### config.mk
export PLATFORM = ihp-sg13g2
export DESIGN_NAME = keypad_scan_encoder
export DESIGN_NICKNAME = d
export VERILOG_FILES = /design/src/rtl/keypad_scan_encoder.sv
export SDC_FILE = /design/constraint.sdc
export NUM_CORES = 1
export LEC_CHECK = 0
export ABC_AREA = 1
export BUFFER_PORTS_ARGS = -buffer_cell sg13g2_buf_2
export CORE_MARGIN = 20
export CORE_UTILIZATION = 53
export DETAILED_ROUTE_END_ITERATION = 16
export GPL_TIMING_DRIVEN = 0
export PLACE_DENSITY = 0.89
export SLEW_MARGIN = 40
export SYNTH_ARGS = -nofsm -noshare
export SYNTH_HDL_FRONTEND = slang
export SYNTH_SLANG_ARGS = --single-unit
export TNS_END_PERCENT = 50
### constraint.sdc
create_clock -name clk -period 1.1 [get_ports clk]
set_input_delay 0.11 -clock clk [delete_from_list [all_inputs] [get_ports clk]]
set_output_delay 0.11 -clock clk [all_outputs]
set_load 0.005 [all_outputs]
### src/rtl/keypad_scan_encoder.sv
// keypad_scan_encoder
//
// Scans a 4x4 active-low matrix keypad, debounces the contact and encodes
// the accepted key as row_idx*4 + col_idx.
//
// Parameters
//   SCAN_DIV  clock cycles each column stays driven (>= 4)
//   DEBOUNCE  consecutive matching end-of-dwell samples to accept a
//             press or a release (>= 1)
//
// Ports
//   clk      system clock
//   rst_n    synchronous active-low reset
//   rows     keypad rows, active-low, asynchronous to clk
//   cols     column drive, active-low, exactly one bit low
//   key      code of the last accepted key
//   valid    one-cycle pulse when a new key is accepted
//   pressed  high while an accepted key is held
module keypad_scan_encoder #(
    parameter int unsigned SCAN_DIV = 1000,
    parameter int unsigned DEBOUNCE = 4
) (
    input  logic       clk,
    input  logic       rst_n,
    input  logic [3:0] rows,
    output logic [3:0] cols,
    output logic [3:0] key,
    output logic       valid,
    output logic       pressed
);

    localparam int unsigned DIV_W = $clog2(SCAN_DIV);
    localparam int unsigned CNT_W = $clog2(DEBOUNCE + 1);
    localparam logic [DIV_W-1:0] DIV_LAST = DIV_W'(SCAN_DIV - 1);
    localparam logic [CNT_W-1:0] CNT_DONE = CNT_W'(DEBOUNCE);
    localparam logic [CNT_W-1:0] CNT_ONE  = CNT_W'(1);

    typedef enum logic [1:0] {
        S_SCAN,
        S_DEBOUNCE,
        S_HELD,
        S_RELEASE
    } state_t;

    state_t           state_q, state_d;
    logic [3:0]       rows_s1_q, rows_s2_q;
    logic [DIV_W-1:0] div_q, div_d;
    logic [1:0]       col_q, col_d;
    logic [CNT_W-1:0] cnt_q, cnt_d;
    logic [1:0]       cap_row_q, cap_row_d;
    logic [1:0]       cap_col_q, cap_col_d;
    logic [3:0]       key_q, key_d;
    logic             valid_q, valid_d;
    logic             pressed_q, pressed_d;

    logic             tick;
    logic             row_onehot;
    logic [1:0]       row_idx;
    logic             rows_idle;
    logic [CNT_W-1:0] cnt_inc;

    assign tick      = (div_q == DIV_LAST);
    assign rows_idle = (rows_s2_q == 4'hF);
    assign cnt_inc   = cnt_q + CNT_ONE;

    // Exactly one low row is a usable sample; multi-key reads as no key.
    always_comb begin
        row_onehot = 1'b0;
        row_idx    = 2'd0;
        case (rows_s2_q)
            4'b1110: begin row_onehot = 1'b1; row_idx = 2'd0; end
            4'b1101: begin row_onehot = 1'b1; row_idx = 2'd1; end
            4'b1011: begin row_onehot = 1'b1; row_idx = 2'd2; end
            4'b0111: begin row_onehot = 1'b1; row_idx = 2'd3; end
            default: ;
        endcase
    end

    // State and datapath registers
    always_ff @(posedge clk) begin
        if (!rst_n) begin
            state_q   <= S_SCAN;
            rows_s1_q <= 4'hF;
            rows_s2_q <= 4'hF;
            div_q     <= '0;
            col_q     <= '0;
            cnt_q     <= '0;
            cap_row_q <= '0;
            cap_col_q <= '0;
            key_q     <= '0;
            valid_q   <= 1'b0;
            pressed_q <= 1'b0;
        end else begin
            state_q   <= state_d;
            rows_s1_q <= rows;
            rows_s2_q <= rows_s1_q;
            div_q     <= div_d;
            col_q     <= col_d;
            cnt_q     <= cnt_d;
            cap_row_q <= cap_row_d;
            cap_col_q <= cap_col_d;
            key_q     <= key_d;
            valid_q   <= valid_d;
            pressed_q <= pressed_d;
        end
    end

    // Next-state logic; everything except the dwell counter moves on ticks only.
    always_comb begin
        state_d   = state_q;
        div_d     = tick ? '0 : div_q + DIV_W'(1);
        col_d     = col_q;
        cnt_d     = cnt_q;
        cap_row_d = cap_row_q;
        cap_col_d = cap_col_q;
        key_d     = key_q;
        valid_d   = 1'b0;
        pressed_d = pressed_q;

        if (tick) begin
            case (state_q)
                S_SCAN: begin
                    if (row_onehot) begin
                        cap_row_d = row_idx;
                        cap_col_d = col_q;
                        cnt_d     = CNT_ONE;
                        if (CNT_DONE == CNT_ONE) begin
                            key_d     = {row_idx, col_q};
                            valid_d   = 1'b1;
                            pressed_d = 1'b1;
                            state_d   = S_HELD;
                        end else begin
                            state_d   = S_DEBOUNCE;
                        end
                    end else begin
                        col_d = col_q + 2'd1;
                    end
                end

                S_DEBOUNCE: begin
                    // Column is frozen here, so the same row means the same key.
                    if (row_onehot && (row_idx == cap_row_q)) begin
                        cnt_d = cnt_inc;
                        if (cnt_inc == CNT_DONE) begin
                            key_d     = {cap_row_q, cap_col_q};
                            valid_d   = 1'b1;
                            pressed_d = 1'b1;
                            state_d   = S_HELD;
                        end
                    end else begin
                        state_d = S_SCAN;
                        col_d   = col_q + 2'd1;
                    end
                end

                S_HELD: begin
                    if (rows_idle) begin
                        cnt_d = CNT_ONE;
                        if (CNT_DONE == CNT_ONE) begin
                            pressed_d = 1'b0;
                            state_d   = S_SCAN;
                            col_d     = col_q + 2'd1;
                        end else begin
                            state_d   = S_RELEASE;
                        end
                    end
                end

                S_RELEASE: begin
                    if (rows_idle) begin
                        cnt_d = cnt_inc;
                        if (cnt_inc == CNT_DONE) begin
                            pressed_d = 1'b0;
                            state_d   = S_SCAN;
                            col_d     = col_q + 2'd1;
                        end
                    end else begin
                        state_d = S_HELD;
                    end
                end
            endcase
        end
    end

    // Outputs
    always_comb begin
        cols    = ~(4'b0001 << col_q);
        key     = key_q;
        valid   = valid_q;
        pressed = pressed_q;
    end

endmodule

Word-level counts from Yosys, hierarchy flattened
Cells that the tools add are included.
{ "totals": {"ff_bits": 35, "in_bits": 6, "out_inout_bits": 10, "wordCells": 76} }
{ "classes": {"addsub": 3, "n_eq_ne": 21, "shift": 1, "n_mux": 25, "bitwise": 2, "reduce_logical": 13} }
{ "op_table": {"columns": ["op", "n"], "rows": [
  ["$mux 2", 10],
  ["$eq 4x4->1 const B", 4],
  ["$ne 2x2->1 const B", 8],
  ["$mux 3", 4],
  ["$pmux 2 s3", 2],
  ["$pmux 3 s4", 1],
  ["$reduce_and 6->1", 2],
  ["$add 10x1->10 const B", 1],
  ["$eq 10x10->1 const B", 1],
  ["$reduce_and 5->1", 2],
  ["$pmux 2 s4", 1],
  ["$reduce_and 4->1", 2],
  ["$mux 1", 6],
  ["$ne 3x3->1 const B", 2],
  ["$eq 2x2->1 const B", 2],
  ["$eq 4x3->1 const B", 1],
  ["$not 4->4", 1],
  ["$reduce_or 4->1", 1],
  ["$shl 1x2->4 const A", 1],
  ["$add 3x1->3 const B", 1],
  ["$eq 3x3->1 const B", 1],
  ["$reduce_and 3->1", 1],
  ["$reduce_bool 3->1", 1],
  ["$add 2x1->2 const B", 1],
  ["8 further kinds", 8]
]} }

Logic depth before layout (Yosys ltp)
Gate-level depths: netlist (run 1).
{ "depth": {"word_depth": 6, "mapped_depth": 11, "depth_no_buf": 11} }

Least setup slack after synthesis (run 1)
Ideal clock, no wire load.
{ "synth_path": {"kind": "register to register", "startpoint": "register rows_s2_q[1]", "endpoint": "register key_q[0] (netlist: key[0])", "setup_ns": 0.122, "arrival_time_ns": 0.982, "t_required_ns": 0.978, "path_slack_ns": -0.004, "stages_incl_launch_ff": 11, "path_buffers": 0, "synth_period_minus_slack_ns": 1.104, "cell_sequence": "dfrbpq_1 -> xor2_1 -> nand2_2 -> nand2_2 -> nand2_2 -> nor2b_2 -> nand3_1 -> nor2b_2 -> inv_2 -> nor2_1 -> nor3_1"} }
{ "synth_between": {"elab_chain_len": 5, "elab_cells_between_ends": 10, "classes_between": "eq/ne: 5; mux: 2; reduce/logical: 3"} }
{ "synth_lines": {"columns": ["element", "line_no", "rtl"], "rows": [
  ["start, declared", "46", "logic [3:0] rows_s1_q, rows_s2_q;"],
  ["start signal, assigned", "96", "rows_s2_q <= rows_s1_q;"],
  ["$eq 4x3->1 / $eq 4x4->1 (equally long branches)", "70", "case (rows_s2_q)"],
  ["$pmux 2 s3 / $reduce_or 4->1 (equally long branches)", null, null],
  ["$eq 2x2->1 / $mux 1 (equally long branches)", "142, 70", null],
  ["$logic_and 1x1->1 *", "142", "if (row_onehot && (row_idx == cap_row_q)) begin"],
  ["$reduce_and 4->1 (no source line) *", null, null],
  ["end signal, assigned", "102", "key_q <= key_d;"],
  ["end, declared", "52", "logic [3:0] key_q, key_d;"]
]} }
Mark *: on every way between the ends. The rest lies on a longest branch, timed or not.
A chain may end at the register's enable or synchronous reset.

Worst setup path in the final report (run 1)
{ "layout_path": {"startpoint": "register rows_s2_q[3]", "endpoint": "register col_q[1]"} }
{ "layout_between": {"elab_chain_len": 6, "elab_cells_between_ends": 14, "classes_between": "eq/ne: 9; mux: 2; reduce/logical: 3"} }
{ "layout_lines": {"columns": ["element", "line_no", "rtl"], "rows": [
  ["$eq 4x3->1 / $eq 4x4->1 (equally long branches)", "70", null],
  ["$pmux 2 s3 / $reduce_or 4->1 (equally long branches)", null, null],
  ["$eq 2x2->1 / $mux 1 (equally long branches)", "142, 70", null],
  ["$logic_and 1x1->1", "142", null],
  ["$ne 2x2->1 (no source line)", null, null],
  ["$reduce_and 6->1 (no source line) *", null, null],
  ["end signal, assigned", "98", "col_q <= col_d;"],
  ["end, declared", "48", "logic [1:0] col_q, col_d;"]
]} }
Marks and branches as above.

==> results by group, run 1 <==
CTS
  • Max clock buf depth: 2
  • H-tree level count: 3
  • Root buf cell: buf_4
  • Worst-path clk slew: 0.04 ns
  • Clk Latency, worst-skew pair: 0.22 ns
  • CTS tree: done
  • CTS sink cnt: 35
  • Total CTS buffers: 9

GRT
  • Number of global-route vias before repair: 1438
  • GRT overflow: 0
  • Initial antenna violation count: 0
  • Largest net degree at the start of global routing: 9
  • Global Route Usage Sum: 0.0527
  • First-pass GRT wire length: 8150 µm

STA
  • TNS Setup: -0.908 ns
  • Post-route setup slack: -0.106 ns
  • Pins over their fanout limit: 0
  • Slew Limit Fails: 0
  • Endpoints failing setup: 13
  • Actual slew at the worst max-slew pin: 0.253 ns
  • Final worst path period share: 1.10
  • Final Skew: 0.00379 ns
  • Final hold vios: 0
  • Fmax: 0.829 GHz
  • Fin crit period: 1.21 ns
  • RSZ-0062 raised after global routing: true
  • Max_slew headroom: 0.899

Final layout
  • Share of layout cells above drive strength 1: 0.245
  • Diode count: 0
  • Fin util: 0.724
  • Area Growth Syn to Fin: 25.4%
  • Fillers: 244
  • Nets: 295

Pwr
  • Pleak: 119 nW
  • Worst VDD drop: 6.45 mV
  • P per Cell Area: 610 nW/µm²

Critical path
  • Critical Path RT: 1.21 ns
  • Critical path peak fanout: 4
  • Setup crit end kind: flop
  • Most used cell, CP: nand2_2
  • Crit path from: rows_s2_q[3]
  • Max incr delay on CP: 0.20 ns
  • R2R Path End: col_q[1]
  • CP startpoint kind: flop
  • Critical Path AT: 1.32 ns
  • CP Class: flop to flop
  • Worst reg2reg startpoint: rows_s2_q[3]
  • Critical Path Sink: col_q[1]
  • Reg2Reg Depth: 10
  • CP Cell Sequence: xor2_1 > nand2_2 > nand2_2 > nand2_2 > nor2b_2 > nand3_1 > buf_2 > nand3_1 > nand2_1 > nor2b_1
  • CP max-delay cell: dfrbpq_2
  • R2R setup slack: -0.11 ns

Detailed routing
  • Wire length on Metal3: 1910 µm
  • WL Metal4: 154 µm
  • Vias: 1494
  • First-pass iteration count of the detailed router: 4
  • Initial drt markers: 68
  • Routed WL: 4970 µm
  • Drt wl/cell: 16.9 µm
  • Antenna-violating nets left: 0
  • Avg Vias per Cell: 5.08
  • # DRC: 0
  • WL Metal2: 2900 µm

Synth
  • Mean post-synth cell area: 14.8 µm²
  • Distinct cells, synth: 20
  • Synth top area share: 0.535
  • Synth Instances: 217
  • Top cells by area, synth: dfrbpq_1, nand2_1, nor2_1
  • Mapped Area: 3210 µm²
  • Post-synth top area cell: dfrbpq_1
  • Register area share after synthesis: 0.535
  • Post-synthesis register bit count: 35
  • Warnings from Yosys: 1

Die
  • Row count: 19
  • Initial Util: 0.578
  • Core Area: 5550 µm²
  • Tap cell count: 0
  • Die H: 118 µm
  • IO Pins: 16
  • Die ar.: 13900 µm²
  • Die width: 118 µm

Run status
  • Failing checks: setup timing
  • Run status: finished, violations left

Place
  • GPL Wtd Cong: 0.476
  • I/O Buffers: 15
  • Worst slack, placed: -0.223 ns
  • HPWL Detailed: 3650 µm

Flow run
  • Max_cap viols: 0

Hold path
  • Hold_sp: rows[1]
  • Hold crit path type: primary input to flop
==> sequential cells by signal, summed over array words and instances (netlist names) <==
register,count
cap_row_q,2
state_q,2
pressed,1
div_q,10
rows_s2_q,4
rows_s1_q,4
cnt_q,3
cap_col_q,2
valid,1
key,4
col_q,2
==> synth_stat cells <==
| library cell | n |
|---|---|
| a21o_1 | 1 |
| inv_2 | 1 |
| nor2b_1 | 9 |
| nand4_1 | 7 |
| tiehi | 1 |
| nand3_1 | 15 |
| nand2_1 | 37 |
| nor3_1 | 17 |
| o21ai_1 | 7 |
| buf_1 | 2 |
| nand2b_1 | 10 |
| xor2_1 | 1 |
| nand2_2 | 7 |
| inv_1 | 24 |
| and3_1 | 1 |
| nor2_1 | 29 |
| nor2b_2 | 3 |
| nor2_2 | 3 |
| a21oi_1 | 7 |
| dfrbpq_1 | 35 |
==> worst max-delay path, delay by kind of cell (launching register included) <==
| kind | cells | cell delay [ns] |
|---|---|---|
| simple gates | 8 | 0.56 |
| flops | 1 | 0.20 |
| buf+inv | 1 | 0.13 |
| xor+xnor | 1 | 0.19 |
==> layout make-up <==
cell class / instances / area (µm²) / area share
Sequential cell: 35 / 1720 / 0.428
Multi-Input combinational cell: 154 / 1440 / 0.359
Timing Repair Buffer: 27 / 258 / 0.0641
Tie cell: 35 / 254 / 0.0632
Inverter: 25 / 154 / 0.0384
Clock buffer: 11 / 145 / 0.0361
Clock inverter: 5 / 27.2 / 0.00677
Buffer: 2 / 14.5 / 0.00361
==> cells by family after synthesis <==
family          after synthesis  synth area share
simple gates                138             0.367
flops                        35             0.535
buf+inv                      27            0.0475
compound gates               15            0.0436
xor+xnor                      1           0.00453
other cells                   1           0.00226
==> metrics by stage <==
step | hold slack, ns | instance area (µm²) | total power [mW] | cells
after global routing | 0.0348 | 4020 | 2.53 | 294
after CTS | 0.0395 | 3950 | 2.47 | 291
final | 0.0483 | 4020 | 2.45 | 294
after floorplan | 0.207 | 3460 | 1.81 | 251
after global placement | 0.254 | 3590 | 1.82 | 266
after detailed placement | 0.258 | 3610 | 1.83 | 269
==> layer usage <==
metal	vias to the layer above	share of wire	global-route usage
Metal5	-	0	0
Metal4	0	0.031	0
Metal3	38	0.38	0.0757
Metal2	610	0.58	0.144
Metal1	846	-	-
==> layout by cell type, fill, tap and decap left out <==
master / instances
a21o_1: 1
a21oi_1: 7
and3_1: 1
buf_1: 13
buf_2: 16
buf_4: 9
buf_8: 2
dfrbpq_1: 31
dfrbpq_2: 4
inv_1: 28
inv_4: 1
inv_8: 1
nand2_1: 29
nand2_2: 15
nand2b_1: 10
nand3_1: 15
nand4_1: 7
nor2_1: 19
nor2_2: 13
nor2b_1: 6
nor2b_2: 6
nor3_1: 12
nor3_2: 5
o21ai_1: 7
tiehi: 35
xor2_1: 1
==> how the worst min path moves through the flow <==
stage	endpoint	slack, ns	cells after the start
6_report	rows_s1_q[1]	0.05	2
5_1_grt	rows_s1_q[1]	0.03	2
4_1_cts	rows_s1_q[1]	0.04	2
3_5_place_dp	rows_s2_q[0]	0.26	1
3_3_place_gp	rows_s2_q[3]	0.25	1
2_1_floorplan	rows_s1_q[0]	0.21	1
==> what timing repair did <==
item,CTS,global route
pin swaps,7,4
resized for setup,24,12
hold buffers,0,0
setup buffers,6,3
setup endpoints to repair,25,25
==> where the power goes <==
group	switching (mW)	internal (mW)
registers	0.00731	1.72
logic	0.0654	0.0380
clock network	0.293	0.333
(Power assumes the default switching activity.)
==> run 2, diff against run 1 <==
--- a/config.mk
+++ b/config.mk
@@ -12,6 +12,7 @@
 export DETAILED_ROUTE_END_ITERATION = 16
 export GPL_TIMING_DRIVEN = 0
 export PLACE_DENSITY = 0.89
+export RECOVER_POWER = 50
 export SLEW_MARGIN = 40
 export SYNTH_ARGS = -nofsm -noshare
 export SYNTH_HDL_FRONTEND = slang
==> results by group, run 2 (synthesis gave the netlist of run 1 again) <==
Place
  • I/O Buffers: 15 (unchanged)
  • Worst slack, placed: -0.223 ns (unchanged)
  • HPWL Detailed: 3650 µm (unchanged)
  • GPL Wtd Cong: 0.476 (unchanged)

CTS
  • Clk Latency, worst-skew pair: 0.22 ns (about the same)
  • Hold buffer count at CTS: 0 (unchanged)
  • H-tree level count: 3 (unchanged)
  • Worst-path clk slew: 0.04 ns (about the same)
  • CTS tree: done
  • Max clock buf depth: 2 (unchanged)
  • Total CTS buffers: 9 (unchanged)
  • Root buf cell: buf_4
  • CTS sink cnt: 35 (unchanged)

STA
  • Max_slew headroom: 0.900 (+0.00109)
  • Actual slew at the worst max-slew pin: 0.250 ns (-0.00274 ns)
  • Post-route setup slack: -0.107 ns (-0.000801 ns)
  • Final hold vios: 0 (unchanged)
  • Fmax: 0.829 GHz (about the same)
  • Final Skew: 0.00379 ns (-0.000000100 ns)
  • Final worst path period share: 1.10 (about the same)
  • Hold_ws: 0.0485 ns (+0.000198 ns)
  • RSZ-0062 raised after global routing: true
  • Slew Limit Fails: 0 (unchanged)
  • Endpoints failing setup: 13 (unchanged)
  • Pins over their fanout limit: 0 (unchanged)
  • Fin crit period: 1.21 ns (+0.000801 ns)

Critical path
  • Top Family by Delay on Critical Path: simple AND/OR/NAND/NOR gates
  • Most used cell, CP: nand2_2
  • CP Buf/Inv Count: 1 (unchanged)
  • Critical Path RT: 1.21 ns (about the same)
  • CP startpoint kind: flop
  • Max incr delay on CP: 0.20 ns (about the same)
  • Critical Path AT: 1.32 ns (about the same)
  • Setup crit end kind: flop
  • CP Class: flop to flop
  • CP Cell Sequence: xor2_1 > nand2_2 > nand2_2 > nand2_2 > nor2b_2 > nand3_1 > buf_2 > nand3_1 > nand2_1 > nor2b_1
  • CP max-delay cell: dfrbpq_2
  • Critical path peak fanout: 4 (unchanged)

Die
  • Core Area: 5550 µm² (unchanged)
  • Die ar.: 13900 µm² (unchanged)
  • IO Pins: 16 (unchanged)
  • Row count: 19 (unchanged)
  • Initial Util: 0.578 (unchanged)
  • Tap cell count: 0 (unchanged)
  • Die width: 118 µm (unchanged)
  • Die H: 118 µm (unchanged)

Detailed routing
  • WL Metal2: 2890 µm (-0.65%)
  • Vias: 1498 (+0.27%)
  • Avg Vias per Cell: 5.10 (+0.27%)
  • Initial drt markers: 64 (-5.9%)
  • Wire length on Metal3: 1910 µm (about the same)
  • Routed WL: 4970 µm (about the same)
  • # DRC: 0 (unchanged)
  • WL Metal4: 172 µm (+12%)
  • Drt wl/cell: 16.9 µm (about the same)
  • First-pass iteration count of the detailed router: 4 (unchanged)
  • Antenna-violating nets left: 0 (unchanged)

Flow run
  • Max_cap viols: 0 (unchanged)

Pwr
  • Clock power frac: 0.255 (about the same)
  • Worst VDD drop: 6.45 mV (about the same)
  • Pwr Total: 2.45 mW (about the same)
  • Psw: 366 µW (about the same)
  • Switch share: 0.149 (about the same)
  • Comb power frac: 0.042 (about the same)
  • Pint: 2.09 mW (about the same)
  • P per Cell Area: 612 nW/µm² (+0.25%)
  • Pleak: 120 nW (+0.56%)
  • Sequential power share: 0.703 (about the same)

Final layout
  • Area Growth Syn to Fin: 25.0%
  • Diode count: 0 (unchanged)
  • Fillers: 243 (-0.41%)
  • Largest register FFs: 10 (unchanged)
  • Nets: 295 (unchanged)
  • Most frequent cells in the layout: tiehi, dfrbpq_1, nand2_1
  • Most common cell after layout, fill and taps aside: tiehi
  • Share of layout cells above drive strength 1: 0.224 (-0.0204)
  • Largest Register: div_q
  • Fin util: 0.722 (-0.00196)

GRT
  • Largest net degree at the start of global routing: 9 (unchanged)
  • Global Route Usage Sum: 0.0527 (unchanged)
  • Number of global-route vias before repair: 1438 (unchanged)
  • GRT overflow: 0 (unchanged)
  • Initial antenna violation count: 0 (unchanged)
  • First-pass GRT wire length: 8150 µm (unchanged)

Run status
  • Run status: finished, violations left
  • Failing checks: setup timing

Hold path
  • Hold crit path type: primary input to flop
## run 2: changes by cell type in the layout (fill, tap and decap cells not counted)
cell / delta
buf_1: +6
buf_2: -6
## run 2: path summary, 6_finish.rpt
kind | slack [ns] | end | start | depth (start not counted)
worst max register to register | -0.11 | col_q[1] | rows_s2_q[3] | 10
worst min-delay path | 0.05 | rows_s1_q[1] | rows[1] | 2
worst min register to register | 0.27 | rows_s2_q[0] | rows_s1_q[0] | 1
worst max-delay path | -0.11 | col_q[1] | rows_s2_q[3] | 10
## run 2: power groups by stage
| stage | clock network [mW] | registers [mW] | logic [mW] |
|---|---|---|---|
| 4_1_cts | 0.651 | 1.72 | 0.0953 |
| 5_1_grt | 0.694 | 1.72 | 0.116 |
| 3_5_place_dp | 0 | 1.74 | 0.0905 |
| 6_report | 0.626 | 1.72 | 0.103 |
| 3_3_place_gp | 0 | 1.74 | 0.0851 |
| 2_1_floorplan | 0 | 1.74 | 0.0694 |
## run 2: final cells by class
class,instances,area (µm²),share of cell area
Tie cell,35,254,0.0634
Timing Repair Buffer,27,247,0.0616
Clock inverter,5,27.2,0.00679
Clock buffer,11,145,0.0362
Multi-Input combinational cell,154,1440,0.360
Sequential cell,35,1720,0.430
Inverter,25,154,0.0385
Buffer,2,14.5,0.00362
## run 2: through the flow
step	setup TNS, ns	cell area (µm²)	instances
final	-0.910	4010	294
after global routing	-2.29	4010	294
after CTS	-0.585	3950	291
after detailed placement	-3.08	3610	269
after global placement	-1.65	3590	266
after floorplan	0	3460	251
## run 2: worst reg2reg max path, stage by stage, from the launching register on
cell and delay, ns:
dfrbpq_2 0.20, xor2_1 0.20, nand2_2 0.10, nand2_2 0.04
nand2_2 0.05, nor2b_2 0.06, nand3_1 0.11, buf_2 0.13
nand3_1 0.07, nand2_1 0.06, nor2b_1 0.07
## run 2: layer usage
| metal | vias to the layer above | GRT usage | part of all wire |
|---|---|---|---|
| Metal1 | 845 | - | - |
| Metal2 | 613 | 0.144 | 0.58 |
| Metal3 | 40 | 0.0757 | 0.38 |
| Metal4 | 0 | 0 | 0.035 |
| Metal5 | - | 0 | 0 |
## run 2: what timing repair did
action,in CTS,in global routing
pin swaps,7,4
gates resized for setup,24,12
gates cloned,0,0
endpoints found under the setup margin,25,25
setup buffers,6,3
